[src/rtl/dc_seg_display.sv]
// rtl/dc_seg_display.sv - live/history/count back-end for an 8-digit multiplexed 7-segment display
module dc_seg_display #(
  parameter int DEBOUNCE_CYC = 1000000,
  parameter int SCAN_DIV     = 100000
) (
  input  logic       clk,
  input  logic       rst_n,
  input  logic [3:0] dc_dec,
  input  logic       btn_cap,
  output logic [7:0] an,
  output logic [6:0] seg,
  output logic       dp
);

  localparam int DW = (DEBOUNCE_CYC > 1) ? $clog2(DEBOUNCE_CYC) : 1;
  localparam int PW = (SCAN_DIV > 1) ? $clog2(SCAN_DIV) : 1;
  localparam logic [DW-1:0] DB_LAST   = DW'(DEBOUNCE_CYC - 1);
  localparam logic [PW-1:0] SCAN_LAST = PW'(SCAN_DIV - 1);
  localparam logic [6:0]    BLANK     = 7'h7F;

  logic          s1, s2, stable, stable_q, cap;
  logic [DW-1:0] dcnt;
  logic [3:0]    hist [4];
  logic [3:0]    valid;
  logic [7:0]    cnt;
  logic [PW-1:0] psc;
  logic [2:0]    idx;
  logic [3:0]    digit_val;
  logic          digit_blank;

  function automatic logic [6:0] hex7(input logic [3:0] v);
    case (v)
      4'h0: hex7 = 7'h40;
      4'h1: hex7 = 7'h79;
      4'h2: hex7 = 7'h24;
      4'h3: hex7 = 7'h30;
      4'h4: hex7 = 7'h19;
      4'h5: hex7 = 7'h12;
      4'h6: hex7 = 7'h02;
      4'h7: hex7 = 7'h78;
      4'h8: hex7 = 7'h00;
      4'h9: hex7 = 7'h10;
      4'hA: hex7 = 7'h08;
      4'hB: hex7 = 7'h03;
      4'hC: hex7 = 7'h46;
      4'hD: hex7 = 7'h21;
      4'hE: hex7 = 7'h06;
      default: hex7 = 7'h0E;
    endcase
  endfunction

  // Sync, debounce and rising-edge capture pulse
  always_ff @(posedge clk) begin
    if (!rst_n) begin
      s1       <= 1'b0;
      s2       <= 1'b0;
      stable   <= 1'b0;
      stable_q <= 1'b0;
      cap      <= 1'b0;
      dcnt     <= '0;
    end else begin
      s1       <= btn_cap;
      s2       <= s1;
      stable_q <= stable;
      cap      <= stable & ~stable_q;
      if (s2 == stable) begin
        dcnt <= '0;
      end else if (dcnt == DB_LAST) begin
        stable <= s2;
        dcnt   <= '0;
      end else begin
        dcnt <= dcnt + 1'b1;
      end
    end
  end

  always_ff @(posedge clk) begin
    if (!rst_n) begin
      for (int i = 0; i < 4; i++) hist[i] <= 4'h0;
      valid <= 4'h0;
      cnt   <= 8'h00;
    end else if (cap) begin
      hist[0] <= dc_dec;
      for (int i = 1; i < 4; i++) hist[i] <= hist[i-1];
      valid <= {valid[2:0], 1'b1};
      cnt   <= cnt + 8'd1;
    end
  end

  always_ff @(posedge clk) begin
    if (!rst_n) begin
      psc <= '0;
      idx <= 3'd0;
    end else if (psc == SCAN_LAST) begin
      psc <= '0;
      idx <= idx + 3'd1;
    end else begin
      psc <= psc + 1'b1;
    end
  end

  always_comb begin
    digit_val   = 4'h0;
    digit_blank = 1'b0;
    case (idx)
      3'd0: digit_val = dc_dec;
      3'd1: begin digit_val = hist[0]; digit_blank = ~valid[0]; end
      3'd2: begin digit_val = hist[1]; digit_blank = ~valid[1]; end
      3'd3: begin digit_val = hist[2]; digit_blank = ~valid[2]; end
      3'd4: begin digit_val = hist[3]; digit_blank = ~valid[3]; end
      3'd5: digit_blank = 1'b1;
      3'd6: digit_val = cnt[3:0];
      default: digit_val = cnt[7:4];
    endcase
  end

  // One register stage for an/seg/dp so they always move together
  always_ff @(posedge clk) begin
    if (!rst_n) begin
      an  <= 8'hFF;
      seg <= BLANK;
      dp  <= 1'b1;
    end else begin
      an  <= ~(8'b1 << idx);
      seg <= digit_blank ? BLANK : hex7(digit_val);
      dp  <= (idx != 3'd0);
    end
  end

endmodule
[config.mk]
export PLATFORM = ihp-sg13g2
export DESIGN_NAME = dc_seg_display
export DESIGN_NICKNAME = d
export VERILOG_FILES = /design/src/rtl/dc_seg_display.sv
export SDC_FILE = /design/constraint.sdc
export NUM_CORES = 1
export LEC_CHECK = 0
export BUFFER_PORTS_ARGS = -buffer_cell sg13g2_buf_2
export CORE_ASPECT_RATIO = 0.5
export CORE_MARGIN = 17
export CORE_UTILIZATION = 35
export CTS_CLUSTER_SIZE = 7
export DETAILED_ROUTE_END_ITERATION = 8
export HOLD_SLACK_MARGIN = 0.03
export PLACE_DENSITY = 0.57
export SYNTH_ARGS = -nofsm -noshare
export SYNTH_HDL_FRONTEND = slang
export SYNTH_SLANG_ARGS = --single-unit
export TNS_END_PERCENT = 20
[constraint.sdc]
create_clock -name clk -period 1.7 [get_ports clk]
set_clock_uncertainty 0.05 [all_clocks]
set_input_delay 0.255 -clock clk [delete_from_list [all_inputs] [get_ports clk]]
set_output_delay 0.255 -clock clk [all_outputs]
set_load 0.1 [all_outputs]
Word level (Yosys, flattened, before mapping)
Memory sizes are Yosys's and may differ from the RTL's. A register that Yosys moved wholly into a read port is not among the register bits.
Cells that the tools add are included.
{"block": "totals", "word_cells": 57, "regBits": 66, "in_bits": 7, "rom_bits": 112, "mem_bits_rw": 16, "mem_count": 2}
{"block": "op_classes", "n_bitwise": 13, "add_sub_neg": 4, "n_eq_ne": 9, "reduce_logical": 6, "n_shift": 1, "n_mux": 10}
{"name": "(name not given)", "depth": 16, "width": 7, "read_ports": 1, "rd_ports_with_merged_regs": 1, "write_ports": 0, "line_no": "32", "source": "case (v)"}
{"name": "hist", "depth": 4, "width": 4, "read_ports": 4, "rd_ports_with_merged_regs": 0, "write_ports": 4, "line_no": "23", "source": "logic [3:0] hist [4];"}
{"cell": "one-hot mux 4 bit (7 select lines)", "n": 1}
{"cell": "adder 20 x 1 -> 20 bit (second input constant)", "n": 1}
{"cell": "equality test 20 bit (second input constant)", "n": 1}
{"cell": "adder 17 x 1 -> 17 bit (second input constant)", "n": 1}
{"cell": "equality test 17 bit (second input constant)", "n": 1}
{"cell": "2-to-1 mux 4 bit", "n": 4}
{"cell": "equality test 3 bit (second input constant)", "n": 3}
{"cell": "adder 8 x 1 -> 8 bit (second input constant)", "n": 1}
{"cell": "NOT 8 bit", "n": 1}
{"cell": "<< shifter 1 x 3 -> 8 bit (first input constant)", "n": 1}
{"cell": "NOT 1 bit", "n": 7}
{"cell": "equality test 3 x 2 -> 1 bit (second input constant)", "n": 2}
{"cell": "one-hot mux 1 bit (5 select lines)", "n": 1}
{"cell": "2-to-1 mux 1 bit", "n": 4}
{"cell": "OR 1 bit", "n": 4}
{"cell": "OR reduction 2 bit", "n": 2}
{"cell": "adder 3 x 1 -> 3 bit (second input constant)", "n": 1}
{"cell": "equality test 3 x 1 -> 1 bit (second input constant)", "n": 1}
{"cell": "zero test 3 bit", "n": 1}
{"cell": "nonzero test 3 bit", "n": 1}
{"cell": "OR reduction 3 bit", "n": 1}
{"cell": "AND reduction 2 bit", "n": 1}
{"cell": "AND 1 bit", "n": 1}
{"cell": "equality test 1 bit", "n": 1}

Longest topological paths before layout
Gate-level depths: netlist (run 1).
{"block": "logic_depth", "word_depth": 4, "depth_mapped": 9, "mapped_depth_nobuf": 5}

Worst setup path before layout (run 1)
No wires, ideal clock.
{"block": "synth_timing", "path_kind": "reg-to-reg", "start": "register idx[1]", "end": "register seg[1]", "arrival_time_ns": 1.144, "required_ns": 1.533, "setup_ns": 0.117, "period_less_slack_ns": 1.311, "stages_incl_launch_ff": 9, "n_path_buf": 3, "path_slack_ns": 0.389, "cell_sequence": "dfrbpq_1 buf_8 mux2_1 mux4_1 buf_4 or4_1 buf_2 o21ai_1 a21o_1"}
{"block": "synth_between", "elab_chain_len": 3, "word_cells_on_any_way": 10}
{"item": "start: declaration", "line_no": "27", "source": "logic [2:0] idx;"}
{"item": "start signal: assignment", "line_no": "96", "source": "idx <= idx + 3'd1;"}
{"item": "equality test 3 bit (tied with other cells)", "line_no": "105", "source": "case (idx)"}
{"item": "one-hot mux 1 bit (5 select lines)", "line_no": "105"}
{"item": "OR reduction 2 bit (no line)"}
{"item": "end: declaration", "line_no": "11", "source": "output logic [6:0] seg,"}
Parallel ways exist; a longest one is shown, timed or not.
A chain may end at the register's enable or synchronous reset.

Worst setup path in the final report (run 1)
{"block": "layout_timing", "start": "register idx[2]", "end": "register seg[2]"}
The elaborated chain is that of the path after synthesis.

==> results.md, run 1 <==
- Slew Viols, Final: 0
- P_leak: between 800 and 900 nW
- Main combinational cell family by area after synthesis: simple AND/OR/NAND/NOR gates
- Max Cap Viol: 0
- Compound-Gate Fraction of Synth Area: 0.03244
- Cell area after layout: approximately 9500 um^2
- Nets: 552
- Seq/Total Area, Yosys: 0.5353
- Worst R2R Path Depth: 7
- Die Area: around 35000 um^2
- Total track usage: 0.04539
- Largest cells by area after synthesis: dfrbpq_1 (54%), mux2_1 (7.4%), and2_1 (4.5%)
- Diodes inserted: 0
- I/O Pins: 23
- CTS tree: done
- Vias in the first global route: around 3200
- Core Region: 21850 um^2
- Share of layout cells above drive strength 1: 0.08711
- Postcts setup bufs: 0
- RR Startpoint: idx[2]
- Min-delay src: btn_cap
- Netlist cell types: 34
- Least-Margin Pin Slew: roughly 0.48 ns
- Number of CTS-inserted buffers: 17
- H-tree depth: 4
- Unrepaired setup endpoints after global routing: false
- Largest net degree at the start of global routing: 17
- Num rows: 27
- Post-DP HPWL: between 8000 and 9000 um
- Max Freq: about 650 MHz
- Via count: between 2000 and 3000
- Initial antenna violation count: 0
- Final setup viols: 0
- Nature of the critical path endpoint: register
- Period minus WS final: approximately 1.5 ns
- Yosys top cell area share: 0.5353
- Max-fanout violation count: 1
- Critical-path maximum fanout: 8
- Placed cell areas: about 8700 um^2
- Post-cts sizing count: 0
- Warnings from Yosys: 1
- Post-synthesis instance total: 424
- Metal2 WL: approximately 5700 um
- PortBufs: 22
- Tap cells: 0
- Crit. Startpoint: idx[2]
- Longest Clk Path Bufs: 2
- Cell taking the most area after synthesis: dfrbpq_1
- Mux cell area share after synthesis: 0.09326
- Avg WL per Cell: between 15 and 20 um
- Final setup TNS: 0 ns
- Violations in the final reports: fanout limit
- Placer Congestion: 0.4355
- CP Launch Type: register
- 1st-pass router iterations: 4
- Routed length on Metal3: 4887 um
- Final worst path period share: 0.9018
- Critical Path AT: about 1.7 ns
- Simple-Gate Fraction of Synth Area: 0.2082
- Clk slew on worst S/H paths: ~0.030 ns
- Worst skew pair latency: approximately 0.3 ns
- Post-route ant nets: 0
- Die width: 248.5 um
- Initial Util: 0.3686
- Hold Path Class: primary input to register
- Critical Path RT: between 1.5 and 2 ns
- Via density: 5.343
- Worst setup path class: register to register
- Post-synthesis xor/xnor area fraction: 0.08110
- First-pass GRT wire length: 18640 um
- Max-Slew Margin vs Limit: 0.8102
- Area growth syn-to-layout: 18.31%
- Drt drc: 0
- Synthesized area: about 8100 um^2
- CTS Root Cell: buf_8
- Clock sinks: a little under 90
- Hold buffer count at cts: 0
- Hold path depth: 2
- DR WL Metal4: between 100 and 150 um
- Final Hold Viols: 0
- Run status: finished with violations
- Pwr Density: 526.8 nW/um^2
- Routed WL: 10750 um
- Die Span Y: around 140 um
- Overflow after GRT: 0
- Flops & latches, synth: just under 90
- Worst vdd ir: roughly 0.0081 V
- Mean Syn Cell Area: between 15 and 20 um^2
- Drt first-iter violations: between 100 and 150
layout by cell type (no fill, tap or decap), types with 3 or more instances in the layout:
| cell | instances |
|---|---|
| mux2_1 | 33 |
| xor2_1 | 21 |
| nand2_1 | 24 |
| o21ai_1 | 15 |
| and4_1 | 4 |
| a21o_1 | 5 |
| nor4_1 | 3 |
| or2_1 | 7 |
| and2_1 | 40 |
| nor2b_1 | 8 |
| xnor2_1 | 24 |
| buf_16 | 16 |
| tiehi | 88 |
| inv_1 | 16 |
| mux4_1 | 4 |
| dfrbpq_1 | 88 |
| buf_1 | 20 |
| nand3_1 | 19 |
| nand2b_1 | 6 |
| buf_2 | 24 |
| nand4_1 | 16 |
| nor2_1 | 46 |
| nor3_1 | 7 |
sequential cells by signal, summed over array words and instances (netlist names), 3 cells and up:
signal	flops
dcnt	20
idx	3
an	7
valid	4
psc	17
cnt	8
hist	16
seg	7
cells in the mapped netlist (all sizes together):
library cell  number
nand2             25
nand4             16
mux4               4
dfrbpq            88
a221oi             2
xor2              21
or3                2
mux2              33
nor2              46
buf               30
nor2b              8
tiehi              1
xnor2             24
nand3             19
or2                7
and2              40
a21oi              3
and4               4
inv               10
a21o               5
or4                1
nor4               4
and3               2
nor3               8
nand2b             6
o21ai             15
kinds of logic (layout without fill, tap and decap cells):
family                    count (synthesis)  count (layout)
DFF                                      88              88
other                                     1              88
AOI/OAI and AO/OA                        25              25
buffers and inverters                    40              80
and+or+nand+nor                         188             188
muxes                                    37              37
xor gates and xnor gates                 45              45
cell type report:
cell class	count	area [um^2]
fill	1283	12320
sequential	88	4311
multi-input combinational	295	3342
clock buffer	17	749.3
tie	88	638.7
timing repair buffer	45	386.5
inverter	10	58.06
clock inverter	8	43.55
metal layers:
| layer | up-vias | global-route usage | part of all wire |
|---|---|---|---|
| Metal5 | - | 0 | 0.00084 |
| Metal3 | 42 | 0.07736 | 0.45 |
| Metal4 | 2 | 0 | 0.014 |
| Metal1 | 1649 | - | - |
| Metal2 | 1251 | 0.1076 | 0.53 |
metrics by stage:
stage,total power [mW],setup slack [ns],instances,hold WS (ns),util
3_3_place_gp,2.979,0.2236,526,0.1693,0.3999
2_1_floorplan,2.952,0.3894,511,0.1644,-
4_1_cts,5.068,0.1905,551,0.06126,0.4361
6_report,5.020,0.1669,551,0.07676,0.4361
3_5_place_dp,2.979,0.1891,526,0.1698,0.3999
5_1_grt,5.173,0.05656,551,0.05623,0.4361
critical path, stage by stage, from the launching register on:
cell and delay [ns]:
dfrbpq_1 0.24, buf_8 0.12, buf_1 0.15, nand2b_1 0.11
o21ai_1 0.06, a221oi_1 0.43, o21ai_1 0.12, a21o_1 0.13
path summary, 6_finish.rpt:
kind | to | slack (ns)
setup / recovery | seg[2] | 0.17
setup reg to reg | seg[2] | 0.17
hold / removal | s1 | 0.08
hold reg to reg | cap | 0.17
power by group:
part	internal, mW	switching, mW
sequential	2.79	0.00665
clock	1.42	0.643
combinational	0.0381	0.117
total	4.25	0.766
Power figures use the tool's default switching activity.
==> run 2: changes to the inputs <==
- CELL_PAD_IN_SITES_DETAIL_PLACEMENT: default -> 0
- CELL_PAD_IN_SITES_GLOBAL_PLACEMENT: default -> 2
- PLACE_DENSITY: 0.57 -> 0.73
==> run 2 against run 1 <==
Combinational power about the same; setup slack gained 0.078 ns; largest cell class unchanged; the flow still finishes with violations (fanout limit); die area did not move; non-clock buffer count decreased by 1.
==> results.md, run 2 (synthesized netlist as in run 1, its figures left out) <==
- I/O Pins: 23 (unchanged)
- Clk slew on worst S/H paths: 0.03 ns (about the same)
- Core Region: 21850 um^2 (unchanged)
- Initial antenna violation count: 0 (unchanged)
- Commonest non-fill, non-tap cells in the layout: dfrbpq_1 (88), tiehi (88), nor2_1 (46) (unchanged)
- Period minus WS final: 1.455 ns (was 1.533 ns)
- Area growth syn-to-layout: 18.07% (was 18.31%)
- PnR worst setup slack: 0.2448 ns (was 0.1669 ns)
- Fill count: 1314 (was 1283)
- Final Hold Viols: 0 (unchanged)
- H-tree depth: 4 (unchanged)
- Overflow after GRT: 0 (unchanged)
- Routed WL: 10930 um (was 10750 um)
- Number of CTS-inserted buffers: 17 (unchanged)
- Post-cts sizing count: 0 (unchanged)
- Share of layout cells above drive strength 1: 0.08909 (was 0.08711)
- Longest Clk Path Bufs: 2 (unchanged)
- Total power: 5.031 mW (was 5.020 mW)
- Total track usage: 0.04572 (was 0.04539)
- Nature of the critical path endpoint: register (unchanged)
- Final setup viols: 0 (unchanged)
- Place WS: 0.2453 ns (was 0.1891 ns)
- First-pass GRT wire length: 18780 um (was 18640 um)
- Critical-path maximum fanout: 8 (unchanged)
- Largest net degree at the start of global routing: 17 (unchanged)
- Postcts setup bufs: 0 (unchanged)
- Slew Viols, Final: 0 (unchanged)
- Worst setup path class: register to register (unchanged)
- Hold buffer count at cts: 0 (unchanged)
- Via density: 5.304 (was 5.343)
- Nets: 551 (was 552)
- 1st-pass router iterations: 4 (unchanged)
- PortBufs: 22 (unchanged)
- Die width: 248.5 um (unchanged)
- Avg WL per Cell: 19.87 um (was 19.52 um)
- Initial Util: 0.3686 (unchanged)
- Num rows: 27 (unchanged)
- Crit path max-delay cell type: mux4_1 (was a221oi_1)
- Final worst path period share: 0.8560 (was 0.9018)
- Die Area: 35110 um^2 (unchanged)
- Max Freq: 687.2 MHz (was 652.3 MHz)
- Final Util: 0.4352 (was 0.4361)
- Violations in the final reports: fanout limit (unchanged)
- Final setup TNS: 0 ns (unchanged)
- Die Span Y: 141.3 um (unchanged)
- CP Cell Sequence: buf_1, inv_2, mux4_1, buf_1, nand2_1, o21ai_1, a21o_1 (was buf_8, buf_1, nand2b_1, o21ai_1, a221oi_1, o21ai_1, a21o_1)
- Hold Path Class: primary input to register (unchanged)
- Post-route ant nets: 0 (unchanged)
- Least-Margin Pin Slew: 0.3208 ns (was 0.4758 ns)
- Worst vdd ir: 0.008776 V (was 0.008071 V)
- Largest stage delay on the critical path: 0.31 ns (was 0.43 ns)
- Most used cell, CP: buf_1 (was o21ai_1)
- Worst skew pair latency: 0.29 ns (was 0.30 ns)
- Unrepaired setup endpoints after global routing: false (unchanged)
- Critical Path RT: 1.83 ns (about the same)
- Placer Congestion: 0.4355 (unchanged)
- P_leak: 817.5 nW (was 822.1 nW)
- Diodes inserted: 0 (unchanged)
- Run status: finished with violations (unchanged)
- Max Cap Viol: 0 (unchanged)
- Vias in the first global route: 3169 (was 3174)
- Drt drc: 0 (unchanged)
- Max reg flops: 20 (unchanged)
- CTS tree: done (unchanged)
- Drt first-iter violations: 104 (was 144)
- Critical Path AT: 1.59 ns (was 1.66 ns)
- Max-Slew Margin vs Limit: 0.8721 (was 0.8102)
- Post-DP HPWL: 8005 um (was 8078 um)
- CP Launch Type: register (unchanged)
- Top Registers: dcnt (20), psc (17), hist (16) (unchanged)
- Clock sinks: 88 (unchanged)
- Via count: 2917 (was 2944)
- Tap cells: 0 (unchanged)
- CTS Root Cell: buf_8 (unchanged)
- Pwr Density: 529.0 nW/um^2 (was 526.8 nW/um^2)
- Max-fanout violation count: 1 (unchanged)
- Largest Register: dcnt (unchanged)
## run 2: critical path, delay by kind of cell, from the launching register on
family	cells	cell delay, ns
multiplexers	1	0.31
AO/OA/AOI/OAI	2	0.17
AND/OR/NAND/NOR	1	0.08
flip-flops	1	0.24
buffers and inverters	3	0.50
## run 2: layout make-up
class	count	area, um^2	share of cell area
Clock inverter	8	43.55	0.004579
Multi-Input combinational cell	295	3342	0.3515
Inverter	10	58.06	0.006106
Clock buffer	17	749.3	0.07880
Timing Repair Buffer	44	366.5	0.03854
Tie cell	88	638.7	0.06716
Sequential cell	88	4311	0.4533
## run 2: layer usage
metal	up-vias	track usage	wire length, um
Metal1	1647	-	-
Metal2	1255	0.1060	5715
Metal3	15	0.07979	5171
Metal4	0	0	44
Metal5	-	0	0
## run 2: final timing paths
path,start,endpoint,slack [ns],cells after the start
setup reg to reg,idx[1],seg[2],0.24,7
hold reg to reg,stable_q,cap,0.18,1
setup / recovery,idx[1],seg[2],0.24,7
hold / removal,btn_cap,s1,0.09,2
## run 2: through the flow
step,instance area (um^2),std cells,hold slack (ns)
2_1_floorplan,8686,511,0.1644
3_3_place_gp,8716,525,0.1706
3_5_place_dp,8716,525,0.1740
4_1_cts,9509,550,0.06996
5_1_grt,9509,550,0.06773
6_report,9509,550,0.08775
## run 2: power by group
part	total [mW]	internal, mW	switching (mW)
logic	0.156	0.0381	0.118
registers	2.80	2.79	0.00629
clock network	2.07	1.42	0.653
==> run 3: changes to the inputs <==
- ABC_AREA: default -> 1
- PLACE_DENSITY: 0.73 -> 0.77
==> run 3 against run 2 <==
The run still ends with fanout limit unresolved; global-route usage up 0.28 points; combinational power up 3%; sequential share of layout area up 1.8 points; die area down 7.9%; worst hold slack worse by 0.028 ns; total power about the same; register-to-register slack worse by 0.12 ns; core utilization up 2.2 points; wire length about the same; clock power about the same; final area down 3.7%.
==> results.md, run 3 <==
- Slew Viols, Final: 0 (unchanged)
- Via count: 3084 (was 2917)
- Pwr Density: 549.7 nW/um^2 (was 529.0 nW/um^2)
- Area growth syn-to-layout: 25.87% (was 18.07%)
- Nets: 622 (was 551)
- Share of layout cells above drive strength 1: 0.1095 (was 0.08909)
- Post-DP HPWL: 8271 um (was 8005 um)
- First-pass GRT wire length: 18140 um (was 18780 um)
- Place WS: 0.02881 ns (was 0.2453 ns)
- Metal2 WL: 5731 um (was 5715 um)
- Final Hold Viols: 0 (unchanged)
- Critical Path RT: 1.83 ns (about the same)
- Crit path max-delay family: simple AND/OR/NAND/NOR gates (was buffers and inverters)
- Metal3 GRT Util: 0.08286 (was 0.07979)
- RR Startpoint: dcnt[0] (was idx[1])
- Post-route ant nets: 0 (unchanged)
- Longest Clk Path Bufs: 2 (unchanged)
- Flops & latches, synth: 88 (unchanged)
- Max reg flops: 20 (unchanged)
- Worst skew pair latency: 0.30 ns (was 0.29 ns)
- Drt drc: 0 (unchanged)
- Largest stage delay on the critical path: 0.19 ns (was 0.31 ns)
- DR WL Metal4: 33 um (was 44 um)
- Crit path max-delay cell type: dfrbpq_2 (was mux4_1)
- Num rows: 26 (was 27)
- Nature of the critical path endpoint: register (unchanged)
- PortBufs: 22 (unchanged)
- FF-to-FF End: dcnt[19] (was seg[2])
- Netlist cell types: 27 (was 34)
- Warnings from Yosys: 1 (unchanged)
- Core Region: 20000 um^2 (was 21850 um^2)
- H-tree depth: 4 (unchanged)
- Top-count cell post-synth: dfrbpq_1 (unchanged)
- Final worst path period share: 0.9266 (was 0.8560)
- Max Cap Viol: 0 (unchanged)
- Final Util: 0.4576 (was 0.4352)
- Die Area: 32330 um^2 (was 35110 um^2)
- Largest cells by area after synthesis: dfrbpq_1 (59%), nor2_1 (7.4%), nand2_1 (7.0%) (was dfrbpq_1 (54%), mux2_1 (7.4%), and2_1 (4.5%))
- Period minus WS final: 1.575 ns (was 1.455 ns)
- Top Registers: dcnt (20), psc (17), hist (16) (unchanged)
- Placed cell areas: 8243 um^2 (was 8716 um^2)
- CTS Root Cell: buf_8 (unchanged)
- Clock sinks: 88 (unchanged)
- Max Freq: 634.8 MHz (was 687.2 MHz)
- Metal4 Usage GRT: 0 (unchanged)
- Hold buffer count at cts: 0 (unchanged)
- Die Span Y: 135.9 um (was 141.3 um)
- Largest net degree at the start of global routing: 17 (unchanged)
- Cell area after layout: 9154 um^2 (was 9509 um^2)
- Fill count: 1239 (was 1314)
- WP buf/inv: 0 (was 3)
- Commonest non-fill, non-tap cells in the layout: tiehi (88), dfrbpq_1 (85), inv_1 (83) (was dfrbpq_1 (88), tiehi (88), nor2_1 (46))
- Least-Margin Pin Slew: 0.3053 ns (was 0.3208 ns)
- Run status: finished with violations (unchanged)
- Final setup viols: 0 (unchanged)
- Total track usage: 0.04849 (was 0.04572)
- Critical Path AT: 1.70 ns (was 1.59 ns)
- Most Crowded Layer GR: Metal2 (unchanged)
- Max-Slew Margin vs Limit: 0.8782 (was 0.8721)
- Post-synth top cells: dfrbpq_1 (88), inv_1 (75), nor2_1 (74) (was dfrbpq_1 (88), nor2_1 (46), and2_1 (40))
- Die width: 237.9 um (was 248.5 um)
- Via density: 4.966 (was 5.304)
- Initial Util: 0.3636 (was 0.3686)
- Unrepaired setup endpoints after global routing: true (was false)
- Hold Path Class: primary input to register (unchanged)
- Initial antenna violation count: 0 (unchanged)
- Min-delay src: btn_cap (unchanged)
- PnR worst setup slack: 0.1248 ns (was 0.2448 ns)
- Hold path depth: 3 (was 2)
- Drt first-iter violations: 124 (was 104)
- Placer Congestion: 0.4627 (was 0.4355)
- Violations in the final reports: fanout limit (unchanged)
- Routed WL: 10920 um (was 10930 um)
- CP Cell Sequence: nand2_2, nor3_2, nand4_1, nor3_2, nand3_1, nor3_2, nand3_1, nor3_2, nand2_2, nand2b_2, nor2b_2 (was buf_1, inv_2, mux4_1, buf_1, nand2_1, o21ai_1, a21o_1)
- I/O Pins: 23 (unchanged)
- CTS tree: done (unchanged)
- Synthesized area: 7272 um^2 (was 8054 um^2)
- Critical-path maximum fanout: 4 (was 8)
- Avg WL per Cell: 17.59 um (was 19.87 um)
- Tap cells: 0 (unchanged)
- Worst vdd ir: 0.008566 V (was 0.008776 V)
- Largest Register: dcnt (unchanged)
- Cell taking the most area after synthesis: dfrbpq_1 (unchanged)
- Max-fanout violation count: 1 (unchanged)
- Hold Path End: s1 (unchanged)
- Number of CTS-inserted buffers: 17 (unchanged)
- Mean Syn Cell Area: 15.77 um^2 (was 19.00 um^2)
- Yosys top cell area share: 0.5928 (was 0.5353)
- Most used cell, CP: nor3_2 (was buf_1)
- Diodes inserted: 0 (unchanged)
- R2r setup slk: 0.12 ns (was 0.24 ns)
- Worst setup path class: register to register (unchanged)
- Most common cell after layout, fill and taps aside: tiehi
- Vias in the first global route: 3239 (was 3169)
- Post-synthesis instance total: 461 (was 424)
- Top FF cell, synth: dfrbpq_1 (unchanged)
- GR Metal2 Demand/Resource: 0.1155 (was 0.1060)
- CP Launch Type: register (unchanged)
- P_leak: 711.9 nW (was 817.5 nW)
- Seq/Total Area, Yosys: 0.5928 (was 0.5353)
- 1st-pass router iterations: 4 (unchanged)
- Overflow after GRT: 0 (unchanged)
- Clk slew on worst S/H paths: 0.03 ns (about the same)
- Worst R2R Path Depth: 11 (was 7)
- Routed length on Metal3: 5159 um (was 5171 um)
==> run 3: changes by cell type in the layout (fill, tap and decap cells not counted), sizes merged, moves of 15 or more <==
cell	delta
inv	+65
nand2	+48
nor3	+39
and2	-37
mux2	-33
nor2	+29
xnor2	-22
xor2	-21
o21ai	+17
buf	+15
==> run 3: layout make-up <==
class,instances,area (um^2),area share
tie cells,88,638.7,0.06977
repair buffers,59,477.2,0.05213
clock buffers,17,749.3,0.08186
clock inverters,8,43.55,0.004757
multi-input cells,286,2520,0.2753
inverters,75,408.2,0.04460
flip-flops and latches,88,4316,0.4716
==> run 3: logic make-up after synthesis <==
| group | share of synthesized area |
|---|---|
| xor+xnor | 0.003992 |
| buf+inv | 0.06712 |
| simple gates | 0.2710 |
| other cells | 0.0009980 |
| compound gates | 0.06410 |
| flops | 0.5928 |
==> run 3: worst min-delay path, stage by stage <==
cell,delay (ns)
buf_2,0.06
nand2_1,0.03
inv_1,0.02
==> run 3: per-layer routing <==
layer | vias up | part of all wire
Metal1 | 1763 | -
Metal2 | 1310 | 0.52
Metal3 | 11 | 0.47
Metal4 | 0 | 0.0030
Metal5 | - | 0
==> run 3: worst max-delay path by stage <==
stage / from / end / slack (ns) / cells after the start
3_3_place_gp: psc[0] / psc[16] / 0.06 / 16
2_1_floorplan: dcnt[0] / dcnt[19] / 0.10 / 11
3_5_place_dp: psc[0] / psc[16] / 0.03 / 16
4_1_cts: psc[0] / psc[16] / 0.02 / 16
6_report: dcnt[0] / dcnt[19] / 0.12 / 11
5_1_grt: dcnt[0] / dcnt[19] / -0.06 / 11
==> run 3: stage by stage <==
stage          hold WS (ns)  total power, mW  std cells  TNS (ns)
2_1_floorplan        0.1690            2.945        548         0
3_3_place_gp         0.1727            2.983        588         0
3_5_place_dp         0.1729            2.982        588         0
4_1_cts             0.04454            5.080        613         0
5_1_grt             0.05017            5.181        621   -0.1503
6_report            0.05987            5.032        621         0
==> run 3: report_power, final <==
part / internal, mW / switching (mW) / total, mW
registers: 2.80 / 0.00465 / 2.80
logic: 0.0338 / 0.127 / 0.161
clock network: 1.42 / 0.649 / 2.07
total: 4.25 / 0.781 / 5.03
==> run 3: what timing repair did <==
item                                    CTS  global route
endpoints found under the setup margin    0            11
setup buffers                             0             8
resized for setup                         0            12
